This design was run with a modified .lib file in place of the original IHP SG13G2 PDK's. Gate delays, capacitances and power were changed (see the excerpt below), so these are not the results of the original IHP SG13G2. The PDK's .lef, .gds and wire RC files are unchanged.

### config.mk
export PLATFORM = ihp-sg13g2
export DESIGN_NAME = gshare_branch_predictor
export DESIGN_NICKNAME = d
export VERILOG_FILES = /design/src/rtl/gshare_branch_predictor.sv
export SDC_FILE = /design/constraint.sdc
export NUM_CORES = 2
export LEC_CHECK = 0
export ABC_AREA = 1
export BUFFER_PORTS_ARGS = -buffer_cell sg13g2_buf_2
export CAP_MARGIN = 10
export CORE_AREA = 20 20 486 489
export CTS_CLUSTER_DIAMETER = 40
export DETAILED_ROUTE_END_ITERATION = 12
export DIE_AREA = 0 0 506 509
export LIB_FILES = /design/modified/sg13g2_stdcell_typ_1p20V_25C.lib
export PLACE_DENSITY = 0.7
export SYNTH_ARGS = -nofsm -noshare
export SYNTH_HDL_FRONTEND = slang
export SYNTH_SLANG_ARGS = --single-unit
export TNS_END_PERCENT = 100
### constraint.sdc
create_clock -name clk -period 11.6 [get_ports clk]
set_clock_uncertainty 0.2 [all_clocks]
set_input_delay 2.32 -clock clk [delete_from_list [all_inputs] [get_ports clk]]
set_output_delay 2.32 -clock clk [all_outputs]
set_load 0.01 [all_outputs]
### src/rtl/gshare_branch_predictor.sv
`default_nettype none
// +----------------------------------------------------------------------------+
// | gshare_branch_predictor: two-lane gshare PHT + tagged BTB, speculative GHR |
// | Optional statistics counters enabled with macro BPU_STATS_EN.              |
// | Revision: 1.0                                                              |
// +----------------------------------------------------------------------------+
module gshare_branch_predictor #(
  parameter int PC_W   = 9,
  parameter int IDX_W  = 6,
  parameter int HIST_W = 6,
  parameter int TAG_W  = 3
) (
  input  logic              clk,
  input  logic              reset,
  output logic              busy_o,
  input  logic              fetch_valid_i,
  input  logic [PC_W-1:0]   pc0_i,
  input  logic [PC_W-1:0]   pc1_i,
  output logic              pred_taken0_o,
  output logic              pred_taken1_o,
  output logic [PC_W-1:0]   pred_target0_o,
  output logic [PC_W-1:0]   pred_target1_o,
  output logic [HIST_W-1:0] pred_hist0_o,
  output logic [HIST_W-1:0] pred_hist1_o,
  input  logic              upd_valid0_i,
  input  logic              upd_valid1_i,
  input  logic [PC_W-1:0]   upd_pc0_i,
  input  logic [PC_W-1:0]   upd_pc1_i,
  input  logic [HIST_W-1:0] upd_hist0_i,
  input  logic [HIST_W-1:0] upd_hist1_i,
  input  logic              upd_taken0_i,
  input  logic              upd_taken1_i,
  input  logic [PC_W-1:0]   upd_target0_i,
  input  logic [PC_W-1:0]   upd_target1_i,
  input  logic              upd_mispred0_i,
  input  logic              upd_mispred1_i
`ifdef BPU_STATS_EN
  ,
  output logic [15:0]       br_count_o,
  output logic [15:0]       mispred_count_o
`endif
);

  localparam int DEPTH = 1 << IDX_W;

  logic [1:0]        pht        [DEPTH];
  logic [DEPTH-1:0]  btb_valid;
  logic [TAG_W-1:0]  btb_tag    [DEPTH];
  logic [PC_W-1:0]   btb_target [DEPTH];
  logic [HIST_W-1:0] ghr;
  logic [IDX_W-1:0]  init_idx;

  function automatic logic [1:0] step(input logic [1:0] c, input logic t);
    if (t) return (c == 2'b11) ? c : c + 2'b01;
    else   return (c == 2'b00) ? c : c - 2'b01;
  endfunction

  logic [IDX_W-1:0]  bidx0, bidx1, pidx0, pidx1;
  logic              hit0, hit1, take0, take1;
  logic [HIST_W-1:0] h1, ghr_spec;

  assign bidx0 = pc0_i[IDX_W-1:0];
  assign bidx1 = pc1_i[IDX_W-1:0];
  assign pidx0 = bidx0 ^ IDX_W'(ghr);
  assign hit0  = btb_valid[bidx0] && (btb_tag[bidx0] == pc0_i[IDX_W+TAG_W-1:IDX_W]);
  assign take0 = !busy_o && hit0 && pht[pidx0][1];

  // Lane 1 sees lane 0's predicted outcome folded into its history
  assign h1    = hit0 ? {ghr[HIST_W-2:0], take0} : ghr;
  assign pidx1 = bidx1 ^ IDX_W'(h1);
  assign hit1  = btb_valid[bidx1] && (btb_tag[bidx1] == pc1_i[IDX_W+TAG_W-1:IDX_W]);
  assign take1 = !busy_o && !take0 && hit1 && pht[pidx1][1];

  assign ghr_spec = (hit1 && !take0) ? {h1[HIST_W-2:0], take1} : h1;

  assign pred_taken0_o  = take0;
  assign pred_taken1_o  = take1;
  assign pred_target0_o = take0 ? btb_target[bidx0] : pc0_i + PC_W'(1);
  assign pred_target1_o = take1 ? btb_target[bidx1] : pc1_i + PC_W'(1);
  assign pred_hist0_o   = busy_o ? '0 : ghr;
  assign pred_hist1_o   = busy_o ? '0 : h1;

  logic [IDX_W-1:0] uidx0, uidx1, ubidx0, ubidx1;
  logic             mis0, mis1;

  assign ubidx0 = upd_pc0_i[IDX_W-1:0];
  assign ubidx1 = upd_pc1_i[IDX_W-1:0];
  assign uidx0  = ubidx0 ^ IDX_W'(upd_hist0_i);
  assign uidx1  = ubidx1 ^ IDX_W'(upd_hist1_i);
  assign mis0   = upd_valid0_i && upd_mispred0_i;
  assign mis1   = upd_valid1_i && upd_mispred1_i;

  always_ff @(posedge clk or posedge reset) begin
    if (reset) begin
      ghr      <= '0;
      init_idx <= '0;
      busy_o   <= 1'b1;
    end else if (busy_o) begin
      init_idx <= init_idx + IDX_W'(1);
      if (init_idx == IDX_W'(DEPTH - 1)) busy_o <= 1'b0;
    end else if (mis0) begin
      ghr <= {upd_hist0_i[HIST_W-2:0], upd_taken0_i};
    end else if (mis1) begin
      ghr <= {upd_hist1_i[HIST_W-2:0], upd_taken1_i};
    end else if (fetch_valid_i) begin
      ghr <= ghr_spec;
    end
  end

  // Arrays carry no reset; the init sweep clears them one entry per cycle
  always_ff @(posedge clk) begin
    if (busy_o) begin
      pht[init_idx]       <= 2'b01;
      btb_valid[init_idx] <= 1'b0;
    end else begin
      if (upd_valid0_i && upd_valid1_i && (uidx0 == uidx1)) begin
        pht[uidx0] <= step(step(pht[uidx0], upd_taken0_i), upd_taken1_i);
      end else begin
        if (upd_valid0_i) pht[uidx0] <= step(pht[uidx0], upd_taken0_i);
        if (upd_valid1_i) pht[uidx1] <= step(pht[uidx1], upd_taken1_i);
      end
      if (upd_valid0_i && upd_taken0_i) begin
        btb_valid[ubidx0]  <= 1'b1;
        btb_tag[ubidx0]    <= upd_pc0_i[IDX_W+TAG_W-1:IDX_W];
        btb_target[ubidx0] <= upd_target0_i;
      end
      if (upd_valid1_i && upd_taken1_i) begin
        btb_valid[ubidx1]  <= 1'b1;
        btb_tag[ubidx1]    <= upd_pc1_i[IDX_W+TAG_W-1:IDX_W];
        btb_target[ubidx1] <= upd_target1_i;
      end
    end
  end

`ifdef BPU_STATS_EN
  function automatic logic [15:0] sat_add(input logic [15:0] c, input logic [1:0] inc);
    logic [16:0] s;
    s = {1'b0, c} + 17'(inc);
    return s[16] ? 16'hFFFF : s[15:0];
  endfunction

  logic [1:0] n_upd, n_mis;
  assign n_upd = {1'b0, upd_valid0_i} + {1'b0, upd_valid1_i};
  assign n_mis = {1'b0, mis0} + {1'b0, mis1};

  always_ff @(posedge clk or posedge reset) begin
    if (reset) begin
      br_count_o      <= '0;
      mispred_count_o <= '0;
    end else if (busy_o) begin
      br_count_o      <= '0;
      mispred_count_o <= '0;
    end else begin
      br_count_o      <= sat_add(br_count_o, n_upd);
      mispred_count_o <= sat_add(mispred_count_o, n_mis);
    end
  end
`endif

endmodule
`default_nettype wire

### ihp-sg13g2_excerpts/config.mk
# Some lines of ihp-sg13g2/config.mk
# The design's config.mk overrides what is set with ?=.
export DONT_USE_CELLS += \
sg13g2_lgcp_1 \
sg13g2_sighold \
sg13g2_slgcp_1 \
sg13g2_dfrbp_2
export IO_PLACER_V ?= Metal2
export IO_PLACER_H ?= Metal3
export CORE_MARGIN ?= 17.5
export PLACE_DENSITY ?= 0.65
export MIN_ROUTING_LAYER    ?= Metal2
export MAX_ROUTING_LAYER    ?= Metal5
### ihp-sg13g2_excerpts/tech.lef
# Some lines of ihp-sg13g2/lef/sg13g2_tech.lef
LAYER Metal2
  TYPE ROUTING ;
  DIRECTION VERTICAL ;
  PITCH 0.48 ;
  WIDTH 0.20 ;
END Metal2
LAYER Metal3
  TYPE ROUTING ;
  DIRECTION HORIZONTAL ;
  PITCH 0.42 ;
  WIDTH 0.20 ;
END Metal3
LAYER Metal4
  TYPE ROUTING ;
  DIRECTION VERTICAL ;
  PITCH 0.48 ;
  WIDTH 0.20 ;
END Metal4
LAYER Metal5
  TYPE ROUTING ;
  DIRECTION HORIZONTAL ;
  PITCH 0.42 ;
  WIDTH 0.20 ;
END Metal5
# Some lines of ihp-sg13g2/lef/sg13g2_stdcell.lef
SITE CoreSite
  CLASS CORE ;
  SIZE 0.48 BY 3.78 ;
END CoreSite
### ihp-sg13g2_excerpts/setRC.tcl
# Some lines of ihp-sg13g2/setRC.tcl
# kohm/um and pF/um, for estimates until the routed wires are extracted.
set_layer_rc -layer Metal2 -resistance 2.53519E-03 -capacitance 1.69121E-04
set_layer_rc -layer Metal3 -resistance 1.54329E-03 -capacitance 1.82832E-04
set_layer_rc -layer Metal4 -resistance 6.31424E-04 -capacitance 1.66454E-04
set_layer_rc -layer Metal5 -resistance 6.84051E-04 -capacitance 8.57431E-05
set_wire_rc -signal -resistance 2.07259E-03 -capacitance 1.73072E-04
set_wire_rc -clock -resistance 2.48603E-03 -capacitance 1.44812E-04
### ihp-sg13g2_excerpts/modified/cells.lib
/* Modified .lib (not the original IHP SG13G2 values) */
/* An excerpt, not the whole library; the values are the modified ones that the flow read. Cells:
   for some kinds of gate, the type with the most instances after synthesis. It also covers part of
   the worst setup path after layout. Delay tables are given for some arcs of that path, cut to the
   rows and columns near its slews and loads. Where several tables fit an arc's edges, the slowest
   sets its delay; tables that set no delay on this path are left out. The other tables are samples,
   cut to their first index points. Other cells, attributes and tables are omitted. */
/* /design/modified/sg13g2_stdcell_typ_1p20V_25C.lib (modified) */
library (sg13g2_stdcell_typ_1p20V_25C) {
  delay_model : table_lookup;
  capacitive_load_unit (1,pf);
  leakage_power_unit : "1pW";
  time_unit : "1ns";
  voltage_unit : "1V";
  nom_voltage : 1.2;
  power_lut_template (POWER_7x7ds1) {
    variable_1 : input_transition_time;
    variable_2 : total_output_net_capacitance;
  }
  lu_table_template (TIMING_DELAY_7x7ds1) {
    variable_1 : input_net_transition;
    variable_2 : total_output_net_capacitance;
  }
  power_lut_template (passive_POWER_7x1ds1) {
    variable_1 : input_transition_time;
  }
  cell (sg13g2_a21oi_1) {
    area : 9.072;
    cell_leakage_power : 160.268;
    pin (Y) {
      direction : "output";
      function : "!((A1*A2)+B1)";
      timing () {
        related_pin : "A1";
        timing_sense : negative_unate;
        timing_type : combinational;
        cell_fall (TIMING_DELAY_7x7ds1) {
          index_1 ("0.0186, 0.0966, 0.174");
          index_2 ("0.001, 0.0234");
          values ( \
            "0.037118, 0.12622", \
            "0.0645146, 0.16571", \
            "0.0816543, 0.200442" \
          );
        }
      }
      internal_power () {
        related_pin : "B1";
        rise_power (POWER_7x7ds1) {
          index_1 ("0.0186, 0.0966, 0.174");
          index_2 ("0.001, 0.0234");
          values ( \
            "0.0034615, 0.00415215", \
            "0.00336975, 0.00376802", \
            "0.00360745, 0.00364986" \
          );
        }
      }
    }
    pin (A1) {
      direction : "input";
      capacitance : 0.002381;
    }
    pin (A2) {
      direction : "input";
      capacitance : 0.0024091;
    }
    pin (B1) {
      direction : "input";
      capacitance : 0.00227385;
    }
  }
  cell (sg13g2_and2_1) {
    area : 9.072;
    cell_leakage_power : 209.167;
    pin (X) {
      direction : "output";
      function : "(A*B)";
      timing () {
        related_pin : "A";
        timing_sense : positive_unate;
        timing_type : combinational;
        cell_rise (TIMING_DELAY_7x7ds1) {
          index_1 ("0.0186, 0.0966, 0.174");
          index_2 ("0.001, 0.0234, 0.039");
          values ( \
            "0.0543639, 0.110767, 0.146604", \
            "0.0807595, 0.137961, 0.173735", \
            "0.098081, 0.15596, 0.191919" \
          );
        }
      }
    }
    pin (A) {
      direction : "input";
      capacitance : 0.00236458;
    }
    pin (B) {
      direction : "input";
      capacitance : 0.00235859;
    }
  }
  cell (sg13g2_buf_1) {
    area : 7.2576;
    cell_leakage_power : 105.904;
    pin (X) {
      direction : "output";
      function : "A";
    }
    pin (A) {
      direction : "input";
      capacitance : 0.00255763;
    }
  }
  cell (sg13g2_buf_2) {
    area : 9.072;
    pin (X) {
      direction : "output";
      function : "A";
      timing () {
        related_pin : "A";
        timing_sense : positive_unate;
        timing_type : combinational;
        cell_fall (TIMING_DELAY_7x7ds1) {
          index_1 ("0.0186, 0.0966");
          index_2 ("0.0468, 0.078, 0.1296, 0.216");
          values ( \
            "0.111537, 0.143512, 0.195818, 0.28308", \
            "0.145736, 0.177789, 0.230063, 0.317297" \
          );
        }
      }
    }
    pin (A) {
      direction : "input";
      capacitance : 0.00295976;
    }
  }
  cell (sg13g2_dfrbpq_1) {
    area : 48.9888;
    cell_leakage_power : 878.088;
    pin (Q) {
      direction : "output";
      function : "IQ";
      timing () {
        related_pin : "CLK";
        timing_sense : non_unate;
        timing_type : rising_edge;
        cell_rise (TIMING_DELAY_7x7ds1) {
          index_1 ("0.0186, 0.0966, 0.174");
          index_2 ("0.001, 0.0234");
          values ( \
            "0.161001, 0.228203", \
            "0.199699, 0.267493", \
            "0.226139, 0.293807" \
          );
        }
      }
    }
    pin (CLK) {
      direction : "input";
      capacitance : 0.00299125;
      internal_power () {
        rise_power (passive_POWER_7x1ds1) {
          index_1 ("0.0186, 0.0966");
          values ( \
            "0.0128143, 0.0123662" \
          );
        }
      }
    }
    pin (D) {
      direction : "input";
      capacitance : 0.00153319;
    }
    pin (RESET_B) {
      direction : "input";
      capacitance : 0.00549359;
    }
    ff (IQ,IQN) {
      clear : "RESET_B'";
      clocked_on : "CLK";
      next_state : "D";
    }
  }
  cell (sg13g2_inv_1) {
    area : 5.4432;
    cell_leakage_power : 54.1828;
    pin (Y) {
      direction : "output";
      function : "!(A)";
      timing () {
        related_pin : "A";
        timing_sense : negative_unate;
        timing_type : combinational;
        cell_rise (TIMING_DELAY_7x7ds1) {
          index_1 ("0.0186, 0.0966");
          index_2 ("0.001, 0.0234");
          values ( \
            "0.0294075, 0.121403", \
            "0.0569618, 0.182152" \
          );
        }
      }
    }
    pin (A) {
      direction : "input";
      capacitance : 0.00272408;
    }
  }
  cell (sg13g2_mux2_1) {
    area : 18.144;
    cell_leakage_power : 431.093;
    pin (X) {
      direction : "output";
      function : "(!S*A0)+(S*A1)";
      timing () {
        related_pin : "A0";
        timing_sense : positive_unate;
        timing_type : combinational;
        cell_rise (TIMING_DELAY_7x7ds1) {
          index_1 ("0.0186, 0.0966, 0.174");
          index_2 ("0.001, 0.0234, 0.039");
          values ( \
            "0.080873, 0.153164, 0.198604", \
            "0.117227, 0.189858, 0.235397", \
            "0.141965, 0.215511, 0.261196" \
          );
        }
      }
    }
    pin (A0) {
      direction : "input";
      capacitance : 0.00216883;
    }
    pin (A1) {
      direction : "input";
      capacitance : 0.00225;
    }
    pin (S) {
      direction : "input";
      capacitance : 0.00393924;
    }
  }
  cell (sg13g2_nand2_1) {
    area : 7.2576;
    cell_leakage_power : 67.4338;
    pin (Y) {
      direction : "output";
      function : "!(A*B)";
      timing () {
        related_pin : "B";
        timing_sense : negative_unate;
        timing_type : combinational;
        cell_fall (TIMING_DELAY_7x7ds1) {
          index_1 ("0.0186, 0.0966");
          index_2 ("0.001, 0.0234");
          values ( \
            "0.0396188, 0.144838", \
            "0.0674547, 0.186518" \
          );
        }
      }
    }
    pin (A) {
      direction : "input";
      capacitance : 0.00277049;
    }
    pin (B) {
      direction : "input";
      capacitance : 0.002859;
    }
  }
  cell (sg13g2_nor2_1) {
    area : 7.2576;
    cell_leakage_power : 75.4604;
    pin (Y) {
      direction : "output";
      function : "!(A+B)";
    }
    pin (A) {
      direction : "input";
      capacitance : 0.00346638;
    }
    pin (B) {
      direction : "input";
      capacitance : 0.00332773;
    }
  }
  cell (sg13g2_nor2_2) {
    area : 10.8864;
    pin (Y) {
      direction : "output";
      function : "!(A+B)";
      timing () {
        related_pin : "A";
        timing_sense : negative_unate;
        timing_type : combinational;
        cell_rise (TIMING_DELAY_7x7ds1) {
          index_1 ("0.0966, 0.174");
          index_2 ("0.039, 0.0648");
          values ( \
            "0.183051, 0.258155", \
            "0.209575, 0.286174" \
          );
        }
      }
    }
    pin (A) {
      direction : "input";
      capacitance : 0.00661578;
    }
    pin (B) {
      direction : "input";
      capacitance : 0.00638892;
    }
  }
  cell (sg13g2_o21ai_1) {
    area : 9.072;
    cell_leakage_power : 179.829;
    pin (Y) {
      direction : "output";
      function : "!((A1+A2)*B1)";
      timing () {
        related_pin : "B1";
        timing_sense : negative_unate;
        timing_type : combinational;
        when : "(!A1 * A2)";
        cell_rise (TIMING_DELAY_7x7ds1) {
          index_1 ("0.0186, 0.0966, 0.174");
          index_2 ("0.001, 0.0234");
          values ( \
            "0.0225417, 0.0893222", \
            "0.0429931, 0.12664", \
            "0.0537606, 0.157767" \
          );
        }
      }
      internal_power () {
        related_pin : "B1";
        rise_power (POWER_7x7ds1) {
          index_1 ("0.0186, 0.0966, 0.174");
          index_2 ("0.001, 0.0234, 0.039");
          values ( \
            "0.00208863, 0.002722, 0.0027126", \
            "0.00189948, 0.00243091, 0.00247898", \
            "0.00208235, 0.00225251, 0.00242068" \
          );
        }
      }
    }
    pin (A1) {
      direction : "input";
      capacitance : 0.00354013;
    }
    pin (A2) {
      direction : "input";
      capacitance : 0.00350763;
    }
    pin (B1) {
      direction : "input";
      capacitance : 0.00337011;
    }
  }
  cell (sg13g2_or3_1) {
    area : 12.7008;
    cell_leakage_power : 148.746;
    pin (X) {
      direction : "output";
      function : "(A+B+C)";
      timing () {
        related_pin : "A";
        timing_sense : positive_unate;
        timing_type : combinational;
        cell_rise (TIMING_DELAY_7x7ds1) {
          index_1 ("0.0186, 0.0966");
          index_2 ("0.001, 0.0234");
          values ( \
            "0.0819866, 0.16789", \
            "0.133911, 0.220316" \
          );
        }
      }
    }
    pin (A) {
      direction : "input";
      capacitance : 0.00223104;
    }
    pin (B) {
      direction : "input";
      capacitance : 0.00217376;
    }
    pin (C) {
      direction : "input";
      capacitance : 0.00206665;
    }
  }
  cell (sg13g2_tiehi) {
    area : 7.2576;
    cell_leakage_power : 76.6473;
    pin (L_HI) {
      direction : "output";
      function : "1";
    }
  }
  cell (sg13g2_xnor2_1) {
    area : 14.5152;
    cell_leakage_power : 190.872;
    pin (Y) {
      direction : "output";
      function : "!(A^B)";
      timing () {
        related_pin : "A";
        timing_sense : non_unate;
        timing_type : combinational;
        cell_rise (TIMING_DELAY_7x7ds1) {
          index_1 ("0.0186, 0.0966, 0.174");
          index_2 ("0.001, 0.0234");
          values ( \
            "0.0815942, 0.279622", \
            "0.122907, 0.327875", \
            "0.148571, 0.369551" \
          );
        }
      }
    }
    pin (A) {
      direction : "input";
      capacitance : 0.00584666;
    }
    pin (B) {
      direction : "input";
      capacitance : 0.00529184;
    }
  }
}
# results with the modified .lib
Word-level counts from Yosys, hierarchy flattened --
Memory sizes are Yosys's and may differ from the RTL's. Index checks and enable logic that the tools add are counted.
Word-level totals: logic and storage cells 133, register bits 77, RAM bits 896, bits of input ports 75, memories kept 3, output and inout bits 33
Memory list:
- btb_target | words 64, bits a word 9, rd ports 2, clocked after Yosys merged registers in 0, write ports 2, line 49 | logic [PC_W-1:0] btb_target [DEPTH];
- btb_tag | words 64, bits a word 3, rd ports 2, clocked after Yosys merged registers in 0, write ports 2, line 48 | logic [TAG_W-1:0] btb_tag [DEPTH];
- pht | words 64, bits a word 2, rd ports 4, clocked after Yosys merged registers in 0, write ports 2, line 46 | logic [1:0] pht [DEPTH];
Operators by class: magnitude comparators 8, mux-type cells 67, bitwise gates (word level) 10, reduce and logical (&&, ||, !) cells 25, equal/unequal tests 7, add/sub/neg operators 9
Operator list (number):
- $mux W64 | 4
- $or A64 B64 Y64 | 2
- $and A64 B64 Y64 | 1
- $not A64 Y64 | 1
- $mux W6 | 8
- $mux W2 | 21
- $lt A6 B7 Y1 const B | 5
- $mux W1 | 27
- $xor A6 B6 Y6 | 4
- $add A9 B1 Y9 const B | 2
- $demux W1 S6 | 3
- $ge A6 B1 Y1 const B | 3
- $mux W9 | 2
- $logic_and A1 B1 Y1 | 17
- $bmux W1 S6 | 2
- $add A2 B1 Y2 const B | 3
- $add A6 B1 Y6 const B | 1
- $eq A2 B2 Y1 const B | 3
- $eq A3 B3 Y1 | 2
- $eq A6 B6 Y1 | 1
- $eq A6 B6 Y1 const B | 1
- $logic_not A2 Y1 | 3
- $sub A2 B1 Y2 const B | 3
- $reduce_bool A3 Y1 | 1
- 5 further kinds | 6

Logic depth before layout (Yosys ltp) --
An unclocked memory read counts as a cell.
word-level depth 14, mapped depth 34, mapped depth without buffers 28

Worst setup path before layout --
No wires, ideal clock.
path kind in2out, from in pc0_i[1], to out pred_target1_o[8], slack 4.572 ns, arrival 4.508 ns, stages on the path 32, data required time 9.080 ns, buffers on the path 9, cell sequence buf_16 -> inv_8 -> buf_16 -> nor2_2 -> buf_8 -> buf_16 -> buf_16 -> a22oi_1 -> nand3_1 -> nand2_2 -> a21oi_1 -> o21ai_1 -> a21oi_1 -> o21ai_1 -> nor2_2 -> buf_8 -> nand2_2 -> a21oi_1 -> nor2_2 -> buf_8 -> inv_8 -> buf_4 -> o21ai_1 -> a21oi_1 -> o21ai_1 -> nand2_1 -> a21oi_1 -> nand2_1 -> a21oi_2 -> buf_8 -> nand2_2 -> o21ai_1
On the way: cells in the longest elaborated chain, start to end 10, elaborated cells between the ends (all ways) 16, classes of those cells eq/ne (1); mux (4); bitwise (2); reduce/logical (7); memory (2)
Ends and longest elaborated chain:
- start, declared | line 17 | input logic [PC_W-1:0] pc0_i,
- $mem_v2 Z64 W3 / $bmux W1 S6 (equally long branches)
- $eq A3 B3 Y1 / $mux W1 (equally long branches) | line 65 | assign hit0 = btb_valid[bidx0] && (btb_tag[bidx0] == pc0_i[IDX_W+TAG_W-1:IDX_W]);
- $logic_and A1 B1 Y1 | line 65
- $logic_and A1 B1 Y1 (2 in series) | line 66 | assign take0 = !busy_o && hit0 && pht[pidx0][1];
- $mux W6 / $logic_not A1 Y1 (equally long branches) | line 69, 72
- $xor A6 B6 Y6 / $logic_and A1 B1 Y1 (equally long branches) | line 70, 72
- $mem_v2 Z64 W2 / $logic_and A1 B1 Y1 (equally long branches)
- $logic_and A1 B1 Y1 * | line 72 | assign take1 = !busy_o && !take0 && hit1 && pht[pidx1][1];
- $mux W9 * | line 79 | assign pred_target1_o = take1 ? btb_target[bidx1] : pc1_i + PC_W'(1);
- end, declared | line 22 | output logic [PC_W-1:0] pred_target1_o,
Mark *: on every way between the ends. The rest lies on a longest branch, timed or not. The select of a mux whose other input is x is not followed.

Worst setup path in the final report --
from in pc0_i[0], to out pred_target1_o[0]
The elaborated chain is that of the path after synthesis.

Cells and area after synthesis, for the excerpt's cell types --
Instances and area:
- a21oi_1 | number 1602, total area 14533.3 sq um
- o21ai_1 | number 1307, total area 11857.1 sq um
- dfrbpq_1 | number 973, total area 47666.1 sq um
- nand2_1 | number 962, total area 6981.8 sq um
- buf_1 | number 892, total area 6473.8 sq um
- inv_1 | number 846, total area 4604.9 sq um
- nor2_1 | number 603, total area 4376.3 sq um
- buf_2 | number 60, total area 544.3 sq um
- and2_1 | number 31, total area 281.2 sq um
- xnor2_1 | number 21, total area 304.8 sq um
- nor2_2 | number 11, total area 119.8 sq um
- or3_1 | number 4, total area 50.8 sq um
- mux2_1 | number 2, total area 36.3 sq um
- tiehi | number 1, total area 7.3 sq um
- other types (23) | number 1931, total area 20661.7 sq um
- all cells | number 9246, total area 118499.6 sq um

Worst setup path after layout, arc by arc --
Loads are pin plus wire capacitance. Wire resistance can move a delay away from a plain table lookup.
Start of the path: path kind in2out, arrival at the input port 2.3200 ns
Arcs:
- buf_2 | timing arc A to X, edge in and out fall to fall, wire delay to the input 0.0000 ns, input transition 0.0001 ns, load 0.1083 pF, cell delay 0.1570 ns
- buf_1 | timing arc A to X, edge in and out fall to fall, wire delay to the input 0.0139 ns, input transition 0.1612 ns, load 0.0496 pF, cell delay 0.1981 ns
- nor2_2 | timing arc A to Y, edge in and out fall to rise, wire delay to the input 0.0007 ns, input transition 0.1444 ns, load 0.0479 pF, cell delay 0.2253 ns
- buf_1 | timing arc A to X, edge in and out rise to rise, wire delay to the input 0.0008 ns, input transition 0.2138 ns, load 0.0265 pF, cell delay 0.1702 ns
- buf_1 | timing arc A to X, edge in and out rise to rise, wire delay to the input 0.0008 ns, input transition 0.1046 ns, load 0.0388 pF, cell delay 0.1761 ns
- buf_1 | timing arc A to X, edge in and out rise to rise, wire delay to the input 0.0011 ns, input transition 0.1488 ns, load 0.0354 pF, cell delay 0.1794 ns
- buf_1 | timing arc A to X, edge in and out rise to rise, wire delay to the input 0.0003 ns, input transition 0.1368 ns, load 0.0418 pF, cell delay 0.1925 ns
- a21oi_1 | timing arc A1 to Y, edge in and out rise to fall, wire delay to the input 0.0003 ns, input transition 0.1598 ns, load 0.0032 pF, cell delay 0.0900 ns
- a21oi_1 | timing arc A2 to Y, edge in and out fall to rise, wire delay to the input 0.0000 ns, input transition 0.0594 ns, load 0.0045 pF, cell delay 0.0852 ns
- a21oi_1 | timing arc A1 to Y, edge in and out rise to fall, wire delay to the input 0.0000 ns, input transition 0.0836 ns, load 0.0038 pF, cell delay 0.0724 ns
- nand2_1 | timing arc A to Y, edge in and out fall to rise, wire delay to the input 0.0000 ns, input transition 0.0746 ns, load 0.0249 pF, cell delay 0.1373 ns
- a21oi_1 | timing arc A2 to Y, edge in and out rise to fall, wire delay to the input 0.0009 ns, input transition 0.1345 ns, load 0.0154 pF, cell delay 0.1428 ns
- [10 not listed]
- a21oi_1 | timing arc B1 to Y, edge in and out fall to rise, wire delay to the input 0.0006 ns, input transition 0.1017 ns, load 0.0040 pF, cell delay 0.0864 ns
- o21ai_1 | timing arc B1 to Y, edge in and out rise to fall, wire delay to the input 0.0000 ns, input transition 0.0676 ns, load 0.0052 pF, cell delay 0.0548 ns
- a21oi_1 | timing arc A2 to Y, edge in and out fall to rise, wire delay to the input 0.0001 ns, input transition 0.0539 ns, load 0.0052 pF, cell delay 0.0874 ns
- nand2_1 | timing arc B to Y, edge in and out rise to fall, wire delay to the input 0.0001 ns, input transition 0.0919 ns, load 0.0046 pF, cell delay 0.0850 ns
- a21oi_1 | timing arc A2 to Y, edge in and out fall to rise, wire delay to the input 0.0000 ns, input transition 0.0513 ns, load 0.0035 pF, cell delay 0.0766 ns
- nand2_1 | timing arc A to Y, edge in and out rise to fall, wire delay to the input 0.0000 ns, input transition 0.0654 ns, load 0.0074 pF, cell delay 0.0835 ns
- a21oi_2 | timing arc A1 to Y, edge in and out fall to rise, wire delay to the input 0.0001 ns, input transition 0.0670 ns, load 0.0700 pF, cell delay 0.2455 ns
- buf_1 | timing arc A to X, edge in and out rise to rise, wire delay to the input 0.0088 ns, input transition 0.2886 ns, load 0.0416 pF, cell delay 0.2225 ns
- buf_1 | timing arc A to X, edge in and out rise to rise, wire delay to the input 0.0009 ns, input transition 0.1596 ns, load 0.0419 pF, cell delay 0.1986 ns
- nand2_2 | timing arc A to Y, edge in and out rise to fall, wire delay to the input 0.0004 ns, input transition 0.1602 ns, load 0.0056 pF, cell delay 0.0819 ns
- o21ai_1 | timing arc B1 to Y, edge in and out fall to rise, wire delay to the input 0.0000 ns, input transition 0.0588 ns, load 0.0046 pF, cell delay 0.0452 ns
- buf_2 | timing arc A to X, edge in and out rise to rise, wire delay to the input 0.0000 ns, input transition 0.0803 ns, load 0.0128 pF, cell delay 0.0946 ns
At the end point: arrival 6.9222 ns, data required time 9.0800 ns, slack 2.1578 ns

# results with the modified .lib
==> results.yml <==
pwr:
  ir_worst_vdd_uv: 4080
  p_seq_frac: 0.457
  clock_power_share: 0.472
  intPower_w: 0.00877
  swShare: 0.206
  p_total_w: 0.0110
  leakage_nw: 7090
  p_per_area_mw_per_mm2: 77.8
  power_frac_comb: 0.071
  p_sw_w: 0.00227
global_routing:
  track_usage: 0.210
  grt_pass1_wl_microns: 606000
  grt_max_degree: 17
  grt_pass1_vias: 71196
  antenna_found_initial: 1
  grt-ovfl-total: 0
timing:
  max_freq_mhz: 106
  slew_violations: 0
  hold_viol: 0
  finalSetupTns_ps: 0
  max_slew_margin: 0.509
  fin_crit_ps: 9440
  fin_crit_sh: 0.814
  setup_violations: 0
  rsz0062_at_grt: "false"
  worst_pin_slew_ps: 1230
  fanout_violations: 3
logic_synthesis:
  synth_most_common_cell: "a21oi_1"
  seq_area_frac_synth: 0.402
  synthesis.area_sq_mm: 0.119
  yosys.area.top_type: "dfrbpq_1"
  synth_flop_cell: "dfrbpq_1"
  yosys_warnings: 1
  ys_types: 37
  syn-instance-count: 9246
  ys_seq_elements: 973
  synth_common_cells: "a21oi_1, o21ai_1, dfrbpq_1"
  syn_area_per_cell_sq_um: 12.8
  synthTopCellsByArea: "dfrbpq_1, a21oi_1, o21ai_1, nand2_1, a22oi_1"
  synth.top_cell.area_share: 0.402
cts:
  cts_sinks: 973
  clk_latency_ps: 420
  ctsLongestPathBuffers: 4
  cts_tree: "done"
  cts_max_level: 5
  postCtsHoldBufs: 0
  cts_resized: 0
  cts_setup_buffers: 0
  cts_root_buf: "buf_16"
  cts_buffers: 268
  cts.reportedPaths.clkPinSlew_ps: 20
die:
  start_util: 0.548
  die_w_microns: 506
  tapCellCount: 0
  core_area_sq_mm: 0.216
  die_h_microns: 509
  die_area_sq_mm: 0.258
  ios: 108
  rows: 123
critical_path:
  max_stage_delay_ps: 280
  cp_common_cell: "buf_1"
  cpLargestDelayFamily: "buffers and inverters"
  crit_path_end_kind: "output port"
  worstPathArrival_ps: 6920
  worst_path_max_delay_cell: "nand2_1"
  critical_path_peak_fanout: 8
  cp-start-kind: "input port"
  path_class: "in2out"
  worstPathRequired_ps: 9080
  critPathBufInv: 12
route:
  drtAntennaViolNets: 0
  drt_iter0_drc: 9473
  dr.pass1.iters: 5
  vias_per_cell: 7.30
  drt_drc_violations_left: 0
  via_count: 79477
  wl_per_cell_microns: 40.1
  drt_wl_total_microns: 437000
placed_design:
  dp_hpwl_microns: 345000
  gp_congestion: 0.686
  port_buffers: 107
layout:
  drive_gt1_frac: 0.0566
  area_growth_pct: 19.8
  fin_nets: 10777
flow_run:
  cap_viol_max_count: 0
worst_hold_path:
  hold_class: "reg2reg"
status:
  violations: "max-fanout violations"
  status: "finished, violations left"
## cell usage in the layout, fill, tap and decap left out, types with 31 or more instances in the layout
master | netlist | layout
buf_8 | 30 | 43
buf_2 | 60 | 139
nand3_1 | 505 | 505
buf_1 | 892 | 1139
nor4_1 | 64 | 64
and2_1 | 31 | 31
inv_2 | 6 | 53
dfrbpq_1 | 973 | 973
nor2_1 | 603 | 603
a21oi_1 | 1602 | 1602
tiehi | 1 | 960
nor3_1 | 348 | 348
inv_1 | 846 | 846
nand2_1 | 962 | 962
a221oi_1 | 111 | 111
a22oi_1 | 642 | 642
buf_16 | 5 | 302
a21o_1 | 41 | 41
o21ai_1 | 1307 | 1307
## sequential cells by signal (all words and copies together) (netlist names)
register	cells
btb_target	576
init_idx	6
pht	128
ghr	6
btb_valid	64
busy_o	1
btb_tag	192
## worst register-to-register path, stage by stage (launching register included)
cell	delay [ps]
dfrbpq_1	210
inv_1	190
nor2_1	270
inv_1	170
nor2_1	110
inv_2	110
nor4_1	640
inv_1	1060
nor2_1	590
inv_1	450
buf_1	220
a21oi_1	90
a22oi_1	60
## power groups by stage
stage	clock (W)	sequential, W	combinational, W
2_1_floorplan	0	0.00508	0.000454
3_3_place_gp	0	0.00509	0.000726
3_5_place_dp	0	0.00509	0.000733
4_1_cts	0.00517	0.00505	0.000737
5_1_grt	0.00533	0.00505	0.000825
6_report	0.00521	0.00505	0.000782
## cell type report
type	count	area [sq um]
diodes	8	43.5
clock buffers	376	15000
clock inverters	75	646
fillers	11328	74500
inverters	856	4710
multi-input cells	6396	57700
flip-flops and latches	973	47700
tie cells	960	6970
repair buffers	1247	9250
## cells by family (layout without fill, tap and decap cells)
| family | Yosys count | after routing | share of synthesized area |
|---|---|---|---|
| buffers and inverters | 1876 | 2554 | 0.111 |
| and+or+nand+nor | 2646 | 2646 | 0.181 |
| DFF | 973 | 973 | 0.402 |
| muxes | 2 | 2 | 0.000306 |
| xor gates and xnor gates | 32 | 32 | 0.00392 |
| other | 1 | 968 | 0.0000612 |
| AOI/OAI and AO/OA | 3716 | 3716 | 0.301 |
## metal layers
metal | track usage | wire [microns] | vias up
Metal1 | - | - | 34908
Metal2 | 0.452 | 164000 | 36506
Metal3 | 0.340 | 192000 | 7301
Metal4 | 0.0503 | 69100 | 762
Metal5 | 0.0121 | 11900 | -
## per-stage QoR
step	hold WS [ps]	setup slack [ps]	cells	utilization	area, sq um
global placement	84.0	2370	10432	0.583	126000
CTS	101	2190	10883	0.656	142000
global route	113	1860	10889	0.656	142000
floorplan	73.1	4570	10205	-	125000
detailed placement	94.6	2220	10432	0.583	126000
finish	105	2160	10891	0.656	142000
## path summary, 6_finish.rpt
check	start	endpoint	slack (ps)	cells past startpoint
max in group asynchronous	reset	init_idx[1]	8660	3
max reg2reg	busy_o	btb_target[62][7]	7080	12
min	btb_valid[21]	btb_valid[21]	100	2
max	pc0_i[0]	pred_target1_o[0]	2160	34
min reg2reg	btb_valid[21]	btb_valid[21]	100	2
min in group asynchronous	reset	ghr[5]	2300	2
No activity file was read; power rests on OpenSTA's default activity.
